`src/rtl/fft_unload_pkg.sv`:
```
// Shared types, defaults and helpers for the FFT result-buffer unload path.
package fft_unload_pkg;

  localparam int unsigned DFLT_ADDR_W     = 8;
  localparam int unsigned DFLT_DATA_W     = 32;
  localparam int unsigned DFLT_RD_LAT     = 2;
  localparam int unsigned DFLT_FIFO_DEPTH = 4;
  localparam int unsigned FRAME_LEN       = 2 ** DFLT_ADDR_W;
  localparam int unsigned CNT_W           = $clog2(DFLT_FIFO_DEPTH + 1);
  localparam int unsigned MAX_ADDR_W      = 16;

  typedef enum logic [1:0] {
    IDLE,
    RUN,
    DRAIN
  } state_e;

  // Reverse the low w bits of a; upper bits are returned as zero.
  function automatic logic [MAX_ADDR_W-1:0] bit_reverse(input logic [MAX_ADDR_W-1:0] a,
                                                        input int unsigned w);
    logic [MAX_ADDR_W-1:0] r;
    r = '0;
    for (int unsigned i = 0; i < w; i++) begin
      r[i] = a[w-1-i];
    end
    return r;
  endfunction

endpackage

```
`src/rtl/adc_fft_if_unload_fifo.sv`:
```
// Shift-register FIFO whose head entry is always slot 0, so head outputs come straight from flops.
module adc_fft_if_unload_fifo
  import fft_unload_pkg::*;
#(
  parameter int unsigned W     = DFLT_DATA_W + DFLT_ADDR_W + 1,
  parameter int unsigned DEPTH = DFLT_FIFO_DEPTH,
  parameter int unsigned CW    = CNT_W
) (
  input  logic          clk,
  input  logic          rst_n,
  input  logic          clr,
  input  logic          wr,
  input  logic [W-1:0]  wdata,
  input  logic          rd,
  output logic [W-1:0]  rdata,
  output logic          rvalid,
  output logic [CW-1:0] count
);

  logic [W-1:0]     slot_q [DEPTH];
  logic [DEPTH-1:0] vld_q;
  logic [CW-1:0]    count_q;
  logic [CW-1:0]    wpos_c;

  // A simultaneous pop shifts everything down, so the write lands one slot lower.
  assign wpos_c = count_q - CW'(rd);

  always_ff @(posedge clk or negedge rst_n) begin
    if (!rst_n) begin
      for (int unsigned i = 0; i < DEPTH; i++) begin
        slot_q[i] <= '0;
      end
      vld_q   <= '0;
      count_q <= '0;
    end else if (clr) begin
      vld_q   <= '0;
      count_q <= '0;
    end else begin
      if (rd) begin
        for (int unsigned i = 0; i + 1 < DEPTH; i++) begin
          slot_q[i] <= slot_q[i+1];
          vld_q[i]  <= vld_q[i+1];
        end
        vld_q[DEPTH-1] <= 1'b0;
      end
      if (wr) begin
        for (int unsigned i = 0; i < DEPTH; i++) begin
          if (wpos_c == CW'(i)) begin
            slot_q[i] <= wdata;
            vld_q[i]  <= 1'b1;
          end
        end
      end
      count_q <= count_q + CW'(wr) - CW'(rd);
    end
  end

  assign rdata  = slot_q[0];
  assign rvalid = vld_q[0];
  assign count  = count_q;

endmodule

```
`src/rtl/adc_fft_if_fft_unload.sv`:
```
// Sweeps the FFT result buffer read port and streams the frame out with credit-based backpressure.
module adc_fft_if_fft_unload
  import fft_unload_pkg::*;
#(
  parameter int unsigned ADDR_W     = $clog2(FRAME_LEN),
  parameter int unsigned DATA_W     = DFLT_DATA_W,
  parameter int unsigned RD_LAT     = DFLT_RD_LAT,
  parameter int unsigned FIFO_DEPTH = DFLT_FIFO_DEPTH
) (
  input  logic              clk,
  input  logic              nGrst,
  input  logic              start,
  input  logic              bitrev,
  output logic              busy,
  output logic              done,
  output logic [ADDR_W-1:0] rAddr,
  output logic              rBlk,
  input  logic [DATA_W-1:0] rD,
  output logic              m_valid,
  input  logic              m_ready,
  output logic [DATA_W-1:0] m_data,
  output logic [ADDR_W-1:0] m_index,
  output logic              m_last
);

  localparam int unsigned CW = $clog2(FIFO_DEPTH + 1);
  localparam int unsigned EW = DATA_W + ADDR_W + 1;
  localparam logic [ADDR_W-1:0] LAST_BIN = '1;

  state_e            state_q, state_d;
  logic [ADDR_W-1:0] cnt_q, idx_q, r_addr_q;
  logic              bitrev_q, r_blk_q, busy_q, done_q;
  logic [CW-1:0]     infl_q, fifo_count;
  logic [RD_LAT-1:0] pipe_vld_q;
  logic [ADDR_W-1:0] pipe_idx_q [RD_LAT];
  logic              clr_c, issue_c, pop_c, wr_c, fifo_valid;
  logic [CW:0]       used_c;
  logic [EW-1:0]     fifo_wdata, fifo_head;

  assign pop_c = fifo_valid & m_ready;
  assign wr_c  = pipe_vld_q[RD_LAT-1];
  // The beat leaving this cycle frees its slot now, which keeps a full-rate stream bubble-free.
  assign used_c = (CW+1)'(fifo_count) + (CW+1)'(infl_q) - (CW+1)'(pop_c);

  always_comb begin
    state_d = state_q;
    clr_c   = 1'b0;
    issue_c = 1'b0;
    case (state_q)
      IDLE: begin
        if (start) begin
          state_d = RUN;
          clr_c   = 1'b1;
        end
      end
      RUN: begin
        issue_c = (used_c < (CW+1)'(FIFO_DEPTH));
        if (issue_c && (cnt_q == LAST_BIN)) state_d = DRAIN;
      end
      DRAIN: begin
        if (pop_c && fifo_head[EW-1]) state_d = IDLE;
      end
      default: state_d = IDLE;
    endcase
  end

  always_ff @(posedge clk or negedge nGrst) begin
    if (!nGrst) state_q <= IDLE;
    else        state_q <= state_d;
  end

  // Issue side: read address/enable, issue counter and in-flight credit counter.
  always_ff @(posedge clk or negedge nGrst) begin
    if (!nGrst) begin
      busy_q   <= 1'b0;
      done_q   <= 1'b0;
      r_blk_q  <= 1'b0;
      r_addr_q <= '0;
      idx_q    <= '0;
      cnt_q    <= '0;
      infl_q   <= '0;
      bitrev_q <= 1'b0;
    end else begin
      busy_q  <= (state_d != IDLE);
      done_q  <= (state_q == DRAIN) && (state_d == IDLE);
      r_blk_q <= issue_c;
      if (clr_c) begin
        bitrev_q <= bitrev;
        cnt_q    <= '0;
        infl_q   <= '0;
      end else begin
        if (issue_c) begin
          r_addr_q <= bitrev_q ? ADDR_W'(bit_reverse(MAX_ADDR_W'(cnt_q), ADDR_W)) : cnt_q;
          idx_q    <= cnt_q;
          cnt_q    <= cnt_q + ADDR_W'(1);
        end
        infl_q <= infl_q + CW'(issue_c) - CW'(wr_c);
      end
    end
  end

  // Return pipe: the rBlk/idx register plus RD_LAT stages lines the index up with rD.
  always_ff @(posedge clk or negedge nGrst) begin
    if (!nGrst) begin
      pipe_vld_q <= '0;
      for (int unsigned i = 0; i < RD_LAT; i++) begin
        pipe_idx_q[i] <= '0;
      end
    end else begin
      pipe_vld_q[0] <= r_blk_q & ~clr_c;
      pipe_idx_q[0] <= idx_q;
      for (int unsigned i = 1; i < RD_LAT; i++) begin
        pipe_vld_q[i] <= pipe_vld_q[i-1] & ~clr_c;
        pipe_idx_q[i] <= pipe_idx_q[i-1];
      end
    end
  end

  assign fifo_wdata = {(pipe_idx_q[RD_LAT-1] == LAST_BIN), pipe_idx_q[RD_LAT-1], rD};

  adc_fft_if_unload_fifo #(
    .W     (EW),
    .DEPTH (FIFO_DEPTH),
    .CW    (CW)
  ) u_fifo (
    .clk    (clk),
    .rst_n  (nGrst),
    .clr    (clr_c),
    .wr     (wr_c),
    .wdata  (fifo_wdata),
    .rd     (pop_c),
    .rdata  (fifo_head),
    .rvalid (fifo_valid),
    .count  (fifo_count)
  );

  assign busy    = busy_q;
  assign done    = done_q;
  assign rAddr   = r_addr_q;
  assign rBlk    = r_blk_q;
  assign m_valid = fifo_valid;
  assign m_data  = fifo_head[DATA_W-1:0];
  assign m_index = fifo_head[DATA_W +: ADDR_W];
  assign m_last  = fifo_head[EW-1];

endmodule

```
`config.mk`:
```
export PLATFORM = ihp-sg13g2
export DESIGN_NAME = adc_fft_if_fft_unload
export DESIGN_NICKNAME = d
export VERILOG_FILES = /design/src/rtl/fft_unload_pkg.sv /design/src/rtl/adc_fft_if_unload_fifo.sv /design/src/rtl/adc_fft_if_fft_unload.sv
export SDC_FILE = /design/constraint.sdc
export NUM_CORES = 1
export LEC_CHECK = 0
export BUFFER_PORTS_ARGS = -buffer_cell sg13g2_buf_2
export CORE_MARGIN = 25
export CORE_UTILIZATION = 63
export DETAILED_ROUTE_END_ITERATION = 8
export PLACE_DENSITY = 0.84
export SLEW_MARGIN = 20
export SYNTH_ARGS = -nofsm -noshare
export SYNTH_HDL_FRONTEND = slang
export SYNTH_HIERARCHICAL = 1
export SYNTH_SLANG_ARGS = --single-unit
```
`constraint.sdc`:
```
create_clock -name clk -period 2.5 [get_ports clk]
set_input_delay 0.25 -clock clk [delete_from_list [all_inputs] [get_ports clk]]
set_output_delay 0.25 -clock clk [all_outputs]
set_load 0.01 [all_outputs]
```
Word level (Yosys, flattened, before mapping)
Cells that the tools add are included.
Word-level totals
  register bits after elaboration: 222
  input port bits: 37
  logic and storage cells: 73
Operators by class
  add/sub/neg operators: 8
  order comparisons: 1
  equal/unequal tests: 7
  mux-type cells: 25
  bitwise operators: 4
  reduce and logical (&&, ||, !) cells: 10
Operators with widths (count)
  2-to-1 mux 164 bit: 1
  2-to-1 mux 41 bit: 4
  2-to-1 mux 123 bit: 1
  2-to-1 mux 8 bit: 3
  equality test 8 bit, second input constant: 2
  2-to-1 mux 4 bit: 3
  subtractor 3 x 1 -> 3 bit: 3
  adder 8 x 1 -> 8 bit, second input constant: 1
  2-to-1 mux 1 bit: 7
  adder 3 x 1 -> 3 bit: 2
  equality test 3 x 2 -> 1 bit, second input constant: 2
  2-to-1 mux 2 bit: 3
  2-to-1 mux 3 bit: 2
  case mux 2 bit (3 select lines): 1
  adder 3 x 3 -> 4 bit: 1
  zero test 2 bit: 2
  < comparator 4 x 3 -> 1 bit, second input constant: 1
  nonzero test 2 bit: 2
  subtractor 4 x 1 -> 4 bit: 1
  bitwise AND 1 bit: 3
  equality test 3 x 1 -> 1 bit, second input constant: 1
  logical AND 1 bit: 3
  zero test 3 bit: 1
  AND reduction 3 bit: 1
  4 further kinds: 4

Depth between registers and ports, before layout
Gate-level depths: netlist (run 1).
  depth in word-level cells: 8
  gate-level depth with buffers: 10

Cells and area by module
Netlist (run 1), hierarchy kept.
Modules (own cells, without submodules)
  adc_fft_if_unload_fifo: instances 1, cells each 793, area each 14594.9 um^2, seq. area each 8377.1 um^2
  adc_fft_if_fft_unload: instances 1, cells each 191, area each 3899.1 um^2, seq. area each 2498.4 um^2

Worst setup path before layout (run 1)
Ideal clock, no wire load.
  path type: input to register
  from: in start
  to: reg u_fifo/slot_q[10] (netlist bit)
  setup time: 0.122 ns
  data arrival time: 1.218 ns
  data required time: 2.378 ns
  path slack: 1.161 ns
  cell stages on the path: 8
  path buffers: 4
  cell sequence: nand2_1 -> inv_1 -> buf_1 -> buf_2 -> nor3_1 -> buf_4 -> buf_8 -> mux2_1
On the way
  cells in the longest elaborated chain, start to end: 4
RTL lines
  from (decl): RTL line adc_fft_if_fft_unload.sv:12  | input logic start,
  2-to-1 mux 1 bit: RTL line adc_fft_if_fft_unload.sv:51  | if (start) begin
  2-to-1 mux 1 bit: RTL line adc_fft_if_fft_unload.sv:49  | case (state_q)
  named net clr_c: RTL line adc_fft_if_fft_unload.sv:36  | logic clr_c, issue_c, pop_c, wr_c, fifo_valid;
  NOT 1 bit (no source line)
  AND reduction 3 bit (no source line)
  to (signal, indexed assignment): RTL line adc_fft_if_unload_fifo.sv:41  | slot_q[i] <= slot_q[i+1];
  to (signal, indexed assignment): RTL line adc_fft_if_unload_fifo.sv:49  | slot_q[i] <= wdata;
  to (decl): RTL line adc_fft_if_unload_fifo.sv:20  | logic [W-1:0] slot_q [DEPTH];
The timed path passes the listed nets, and every way through them passes these cells.
A chain may end at the register's enable or synchronous reset.

Worst setup path in the final report (run 1)
  from: reg u_fifo.vld_q[0]
  to: reg u_fifo/slot_q[104] (netlist bit)
On the way
  cells in the longest elaborated chain, start to end: 5
  elaborated cells between the ends (all ways): 6
  those cells by class: add/sub: 1; eq/ne: 1; mux: 3; bitwise: 1
RTL lines
  from (decl): RTL line adc_fft_if_unload_fifo.sv:21  | logic [DEPTH-1:0] vld_q;
  from (signal, indexed assignment): RTL line adc_fft_if_unload_fifo.sv:42  | vld_q[i] <= vld_q[i+1];
  bitwise AND 1 bit *: RTL line adc_fft_if_fft_unload.sv:40  | assign pop_c = fifo_valid & m_ready;
  named net pop_c: RTL line adc_fft_if_fft_unload.sv:36
  subtractor 3 x 1 -> 3 bit: RTL line adc_fft_if_unload_fifo.sv:26  | assign wpos_c = count_q - CW'(rd);
  equality test 3 x 1 -> 1 bit: RTL line adc_fft_if_unload_fifo.sv:48  | if (wpos_c == CW'(i)) begin
  2-to-1 mux 41 bit: RTL line adc_fft_if_unload_fifo.sv:48
  2-to-1 mux 164 bit *: RTL line adc_fft_if_unload_fifo.sv:46  | if (wr) begin
Mark *: on every way through the listed nets, which the timed path passes. The rest lies on a longest branch.

==> results of run 1 <==
==> metal layers <==
layer	wire, um	track usage, %	vias up
Metal1	-	-	3775
Metal2	16500	21.7	3362
Metal3	14100	13.5	171
Metal4	957	0.0996	0
Metal5	0	0	-
==> where the power goes <==
| group | switching, uW | internal, uW |
|---|---|---|
| sequential | 559 | 6900 |
| combinational | 1440 | 1230 |
| clock | 947 | 1770 |
==> sequential cells by signal, indices dropped and copies added (netlist names) <==
| name | count |
|---|---|
| bitrev_q | 1 |
| busy | 1 |
| cnt_q | 8 |
| done | 1 |
| fifo_wdata | 8 |
| idx_q | 8 |
| infl_q | 3 |
| pipe_idx_q | 8 |
| pipe_vld_q | 2 |
| rAddr | 8 |
| rBlk | 1 |
| state_q | 2 |
| u_fifo/count | 3 |
| u_fifo/rdata | 41 |
| u_fifo/slot_q | 123 |
| u_fifo/vld_q | 4 |
==> logic make-up after synthesis <==
family / Yosys count / share of synthesized area [%]
buffers and inverters: 247 / 11.1
and+or+nand+nor: 262 / 11.3
DFF: 222 / 58.8
AOI/OAI and AO/OA: 194 / 13.2
xor gates and xnor gates: 8 / 0.628
muxes: 51 / 5.00
==> Yosys cell counts, types with 3 or more instances <==
| master | number | area (um^2) |
|---|---|---|
| and2_1 | 7 | 63.5 |
| nand3b_1 | 4 | 50.8 |
| a22oi_1 | 3 | 32.5 |
| nand2b_1 | 6 | 54.4 |
| mux2_1 | 51 | 925 |
| xor2_1 | 3 | 43.5 |
| a221oi_1 | 123 | 1790 |
| or3_1 | 4 | 50.8 |
| buf_8 | 15 | 354 |
| buf_2 | 29 | 263 |
| a21oi_1 | 20 | 181 |
| nor2_1 | 168 | 1220 |
| nor2_2 | 3 | 32.7 |
| buf_4 | 11 | 160 |
| nand2_1 | 35 | 254 |
| nand3_1 | 7 | 63.5 |
| nor3_1 | 6 | 54.4 |
| o21ai_1 | 45 | 408 |
| buf_1 | 52 | 377 |
| buf_16 | 3 | 136 |
| xnor2_1 | 5 | 72.6 |
| nand4_1 | 4 | 43.5 |
| nor2b_1 | 9 | 81.6 |
| dfrbpq_1 | 222 | 10900 |
| inv_1 | 136 | 740 |
==> worst paths after layout <==
path	from	to	cells past startpoint
setup reg to reg	u_fifo/vld_q[0]	u_fifo/slot_q[104]	9
min in group asynchronous	nGrst	u_fifo/slot_q[44]	2
hold reg to reg	pipe_idx_q[11]	fifo_wdata[35]	0
setup / recovery	u_fifo/vld_q[0]	u_fifo/slot_q[104]	9
hold / removal	bitrev	bitrev_q	2
max in group asynchronous	nGrst	u_fifo/slot_q[56]	5
==> cell type report <==
type / count / share of cell area, %
multi-input cells: 515 / 27.4
repair buffers: 213 / 8.52
clock buffers: 33 / 6.83
flip-flops and latches: 222 / 53.5
inverters: 137 / 3.73
clock inverters: 1 / 0.0357
==> through the flow <==
step                      instance area (um^2)  utilization [%]
after floorplan                          18500                -
after global placement                   18900             66.6
after detailed placement                 18900             66.6
after CTS                                20300             71.5
after global routing                     20300             71.5
final                                    20300             71.5
==> layout by cell type, fill, tap and decap left out, types with 20 or more instances in the layout <==
master,count
buf_16,28
o21ai_1,45
mux2_1,51
nor2_1,168
buf_2,94
a221oi_1,123
nand2_1,35
inv_1,136
buf_1,118
dfrbpq_1,222
a21oi_1,20
==> worst max-delay path: stages (launching register included) <==
cell and delay [ns]:
dfrbpq_1 0.21, and2_1 0.17, buf_1 0.15, buf_1 0.18, nor2b_1 0.19, o21ai_1 0.27
buf_1 0.23, buf_1 0.19, nor2_1 0.10, a221oi_1 0.06
==> impl_results.md, run 1 <==
* Core region area at 28,400 um^2
* Non-filler cells in the finished layout at 1,121
* Outcome: complete, no violations
* Vias per cell at 6.52
* Synth warnings at 4
* DRC at 0
* Total negative slack at 0 ns
* Area of the multi-input gates at 5570 um^2
* Site Rows at 44
* First DRT Iteration DRCs at roughly 490
* Router iterations before antenna repair at 5
* Maximum net fanout on the critical path at 8
* Vias in the first global route at 7,533
* Largest net degree at the start of global routing at 9
* Routability Congestion at slightly above 0.5
* Clk_skew at 0.00590 ns
* Quantity of hold-fixing buffers added after cts at 0
* FF+latch count, synth at between 200 and 250
* IO buf count at 89
* Clock Latency Late Sink at 0.30 ns
* Min-delay worst type: input pin to flop
* Final Hold Fails at 0
* Ant diodes at 0
* Synth Instances at approximately 1,000
* Reg2reg setup slack at 0.61 ns
* Arrival @ worst endpoint at 2.04 ns
* Clock slew at reported path FFs at 0.03 ns
* Initial core utilization at 65.1%
* Layout cell share with drive strength beyond 1 at 12.3%
* Final setup fails at 0
* Power per cell area at 632 nW/um^2
* DRT antenna net count at 0
* RSZ-0062 raised after global routing: false
* Cts bufs inserted at 33
* DP Wirelength at approximately 24,000 um
* Total GRT Usage at about 8.6%
* First-pass GRT wire length at 50,200 um
* Antenna violations before repair at 0
* FILL cells at roughly 1,200
* Worst hold slack at 0.152 ns
* Die Y at 221 um
* Top FF cell, synth: dfrbpq_1
* CP startpoint kind: flop
* Post CTS Setup Buffer Count at 0
* Pins Over Slew Limit at 0
* Post-synth cell types at 33
* Max-cap violations at 0
* Die area at 49,000 um^2
* Worst Tran Pin Value at 0.472 ns
* Chip Width at 221 um
* Ports at 90
* Sequential area share after synthesis at approximately three fifths
* Avg Cell Area, Syn at about 19 um^2
* Remaining Overflow, GRT at 0
* Slew margin rel. at 81.2%
* CTS HTree Levels at 2
* Drt wl/cell at approximately 28 um
* Placement Setup Slack at 0.568 ns
* LEAKAGE at 0.654 uW
* Nets at ~1,200
* Min cycle time layout at 1.89 ns
* Power Total at 12,800 uW
* WS Path Type: flop to flop
* CTS Root Cell: buf_8
* Post-Syn Area at 18,500 um^2
* Worst setup EP type: flop
* Period Utilization, post-route at 75.5%
* Max-fanout violation count at 0
* Storage cell area at 10,900 um^2
* Routed wire length at 31,600 um
* Placed Instances at ~1,100
* Syn Nets at 1,021
* Deepest clock path buffer count at 3
* F_max at ~0.53 GHz
* Via count at 7,308
* Clock sink count at between 200 and 250
* Tapcell Cnt at 0
* CTS tree: done
* Max IR drop VDD at 7040 uV
* Worst setup margin at 0.614 ns
* PostCTS Resize Cnt at 0
* Area added between synthesis and finish at 9.94%
* CP required at 2.66 ns
Power figures use the tool's default switching activity.
==> inputs of run 2 (changes only) <==
CORE_UTILIZATION = 53   (was 63)
PLACE_DENSITY = 0.75   (was 0.84)
clock period = 1.6 ns   (was 2.5 ns; I/O delays follow)
==> run 2 against run 1 <==
Compared with the run above:
- clock skew down 0.0011 ns
- critical endpoint is now idx_q[2]
- largest cell class unchanged
- sequential power up 57%
- via count down 0.51%
==> impl_results.md, run 2 (same netlist as run 1, synthesis figures left out) <==
* Largest net degree at the start of global routing at 9
* Ports at 90
* Max-fanout violation count at 0
* Max-cap violations at 0
* Die area at around 56,000 um^2
* Min-delay src: rD[6]
* Nets at 1,176
* Outcome: complete, no violations
* LEAKAGE at 1.01 uW
* Router iterations before antenna repair at 5
* WS Path Type: flop to flop
* Layout cell share with drive strength beyond 1 at between 10% and 20%
* Arrival @ worst endpoint at 1.64 ns
* Final Hold Fails at 0
* FF-to-FF Start: u_fifo/count[0]
* Hold worst-path end: u_fifo/slot_q[6]
* CP required at 1.78 ns
* DP Wirelength at approximately 25,000 um
* Period Utilization, post-route at 91.2%
* Routed wire length at 32,100 um
* Vias per cell at 6.39
* Total negative slack at 0 ns
* IO buf count at around 90
* Chip Width at ~240 um
* Placed Instances at around 1,100
* Reg2reg setup slack at 0.14 ns
* First DRT Iteration DRCs at about 420
* Ant diodes at 0
* CTS Root Cell: buf_8
* Power per cell area at 982 nW/um^2
* Routability Congestion at 0.488
* Antenna violations before repair at 0
* F_max at 0.686 GHz
* FILL cells at 1,721
* Biggest register: u_fifo/slot_q
* First-pass GRT wire length at 50,500 um
* Final design utilization at 59.5%
* Non-filler cells in the finished layout at approximately 1,100
* Most frequent cells in the layout: dfrbpq_1, nor2_1, inv_1, a221oi_1, buf_2
* Drt wl/cell at 28.2 um
* Hold Crit Depth at 2
* Maximum net fanout on the critical path at 7
* Remaining Overflow, GRT at 0
* Area added between synthesis and finish at 11.1%
* Min-delay worst type: input pin to flop
* Worst setup EP type: flop
* CP startpoint kind: flop
* Core region area at 34,500 um^2
* Cts bufs inserted at 33
* CTS HTree Levels at 2
* Clock Latency Late Sink at 0.30 ns
* Max IR drop VDD at about 22,000 uV
* Initial core utilization at 53.6%
* Pins Over Slew Limit at 0
* Worst Tran Pin Value at ~0.24 ns
* RSZ-0062 raised after global routing: false
* Storage cell area at 10,900 um^2
* CTS tree: done
* Worst R2R End: idx_q[2]
* Worst setup margin at 0.142 ns
* Placement Setup Slack at approximately 0.038 ns
* Site Rows at 49
* DRT antenna net count at 0
* Deepest clock path buffer count at 3
* Tapcell Cnt at 0
* Total GRT Usage at 7.61%
* Worst R2R Path Depth at 8
* Vias in the first global route at 7,455
* Quantity of hold-fixing buffers added after cts at 0
* Clock sink count at 222
* Commonest non-fill, non-tap cell in the layout: dfrbpq_1
* Min cycle time layout at 1.46 ns
* Area of the multi-input gates at about 5600 um^2
* Via count at 7,271
* Final setup fails at 0
* Slew margin rel. at 90.4%
* Max reg flops at 123
* Clock slew at reported path FFs at 0.03 ns
* Die Y at 237 um
* Clk_skew at 0.00483 ns
* DRC at 0
## run 2: cell count changes in the layout (fill, tap and decap cells not counted)
cell	before	now
buf_1	118	109
and2_2	0	1
and2_1	7	6
buf_2	94	115
buf_8	6	7
buf_4	0	4
## run 2: critical path: stages (launching register included)
cell	delay [ns]
dfrbpq_1	0.24
buf_1	0.12
a21oi_1	0.07
nor3_1	0.12
or4_1	0.14
a21o_1	0.19
buf_2	0.15
buf_1	0.13
mux2_1	0.17
## run 2: stage by stage
step	area [um^2]	power (uW)	hold slack [ns]
after floorplan	18500	14900	0.184
after global placement	19100	15800	0.184
after detailed placement	19100	16000	0.186
after CTS	20500	20200	0.0375
after global routing	20500	21100	0.0208
final	20500	20200	0.0578
## run 2: timing repair
item / in CTS / in global routing
setup buffers: 0 / 0
setup endpoints to repair: 0 / 90
gates resized for setup: 0 / 6
## run 2: routing by layer
metal   part of all wire (%)  up-vias  GRT usage, %  routed length, um
Metal1                     -     3804             -                  -
Metal2                    53     3304          19.1              16900
Metal3                    45      163          12.1              14300
Metal4                   2.7        0        0.0157                852
Metal5                     0        -             0                  0
## run 2: worst max path at each step
stage                     cells after the start            start  slack [ns]                 to
after floorplan                               9       state_q[0]        0.27  u_fifo/slot_q[10]
after global placement                        9          m_ready        0.09  u_fifo/slot_q[28]
after detailed placement                      8          m_ready        0.04  u_fifo/slot_q[52]
after CTS                                     7  u_fifo/vld_q[0]        0.05  u_fifo/slot_q[52]
after global routing                          8       state_q[0]        0.02  u_fifo/slot_q[92]
final                                         8  u_fifo/count[0]        0.14           idx_q[2]
## run 2: cell type report
type                            count  area share, %
Multi-Input combinational cell    515           27.1
Sequential cell                   222           52.9
Timing Repair Buffer              230           9.44
Clock inverter                      1         0.0353
Clock buffer                       33           6.76
Inverter                          137           3.69
## run 2: power by group
group          internal [uW]  switching, uW
clock                   2760           1500
sequential             10800            870
combinational           2000           2240
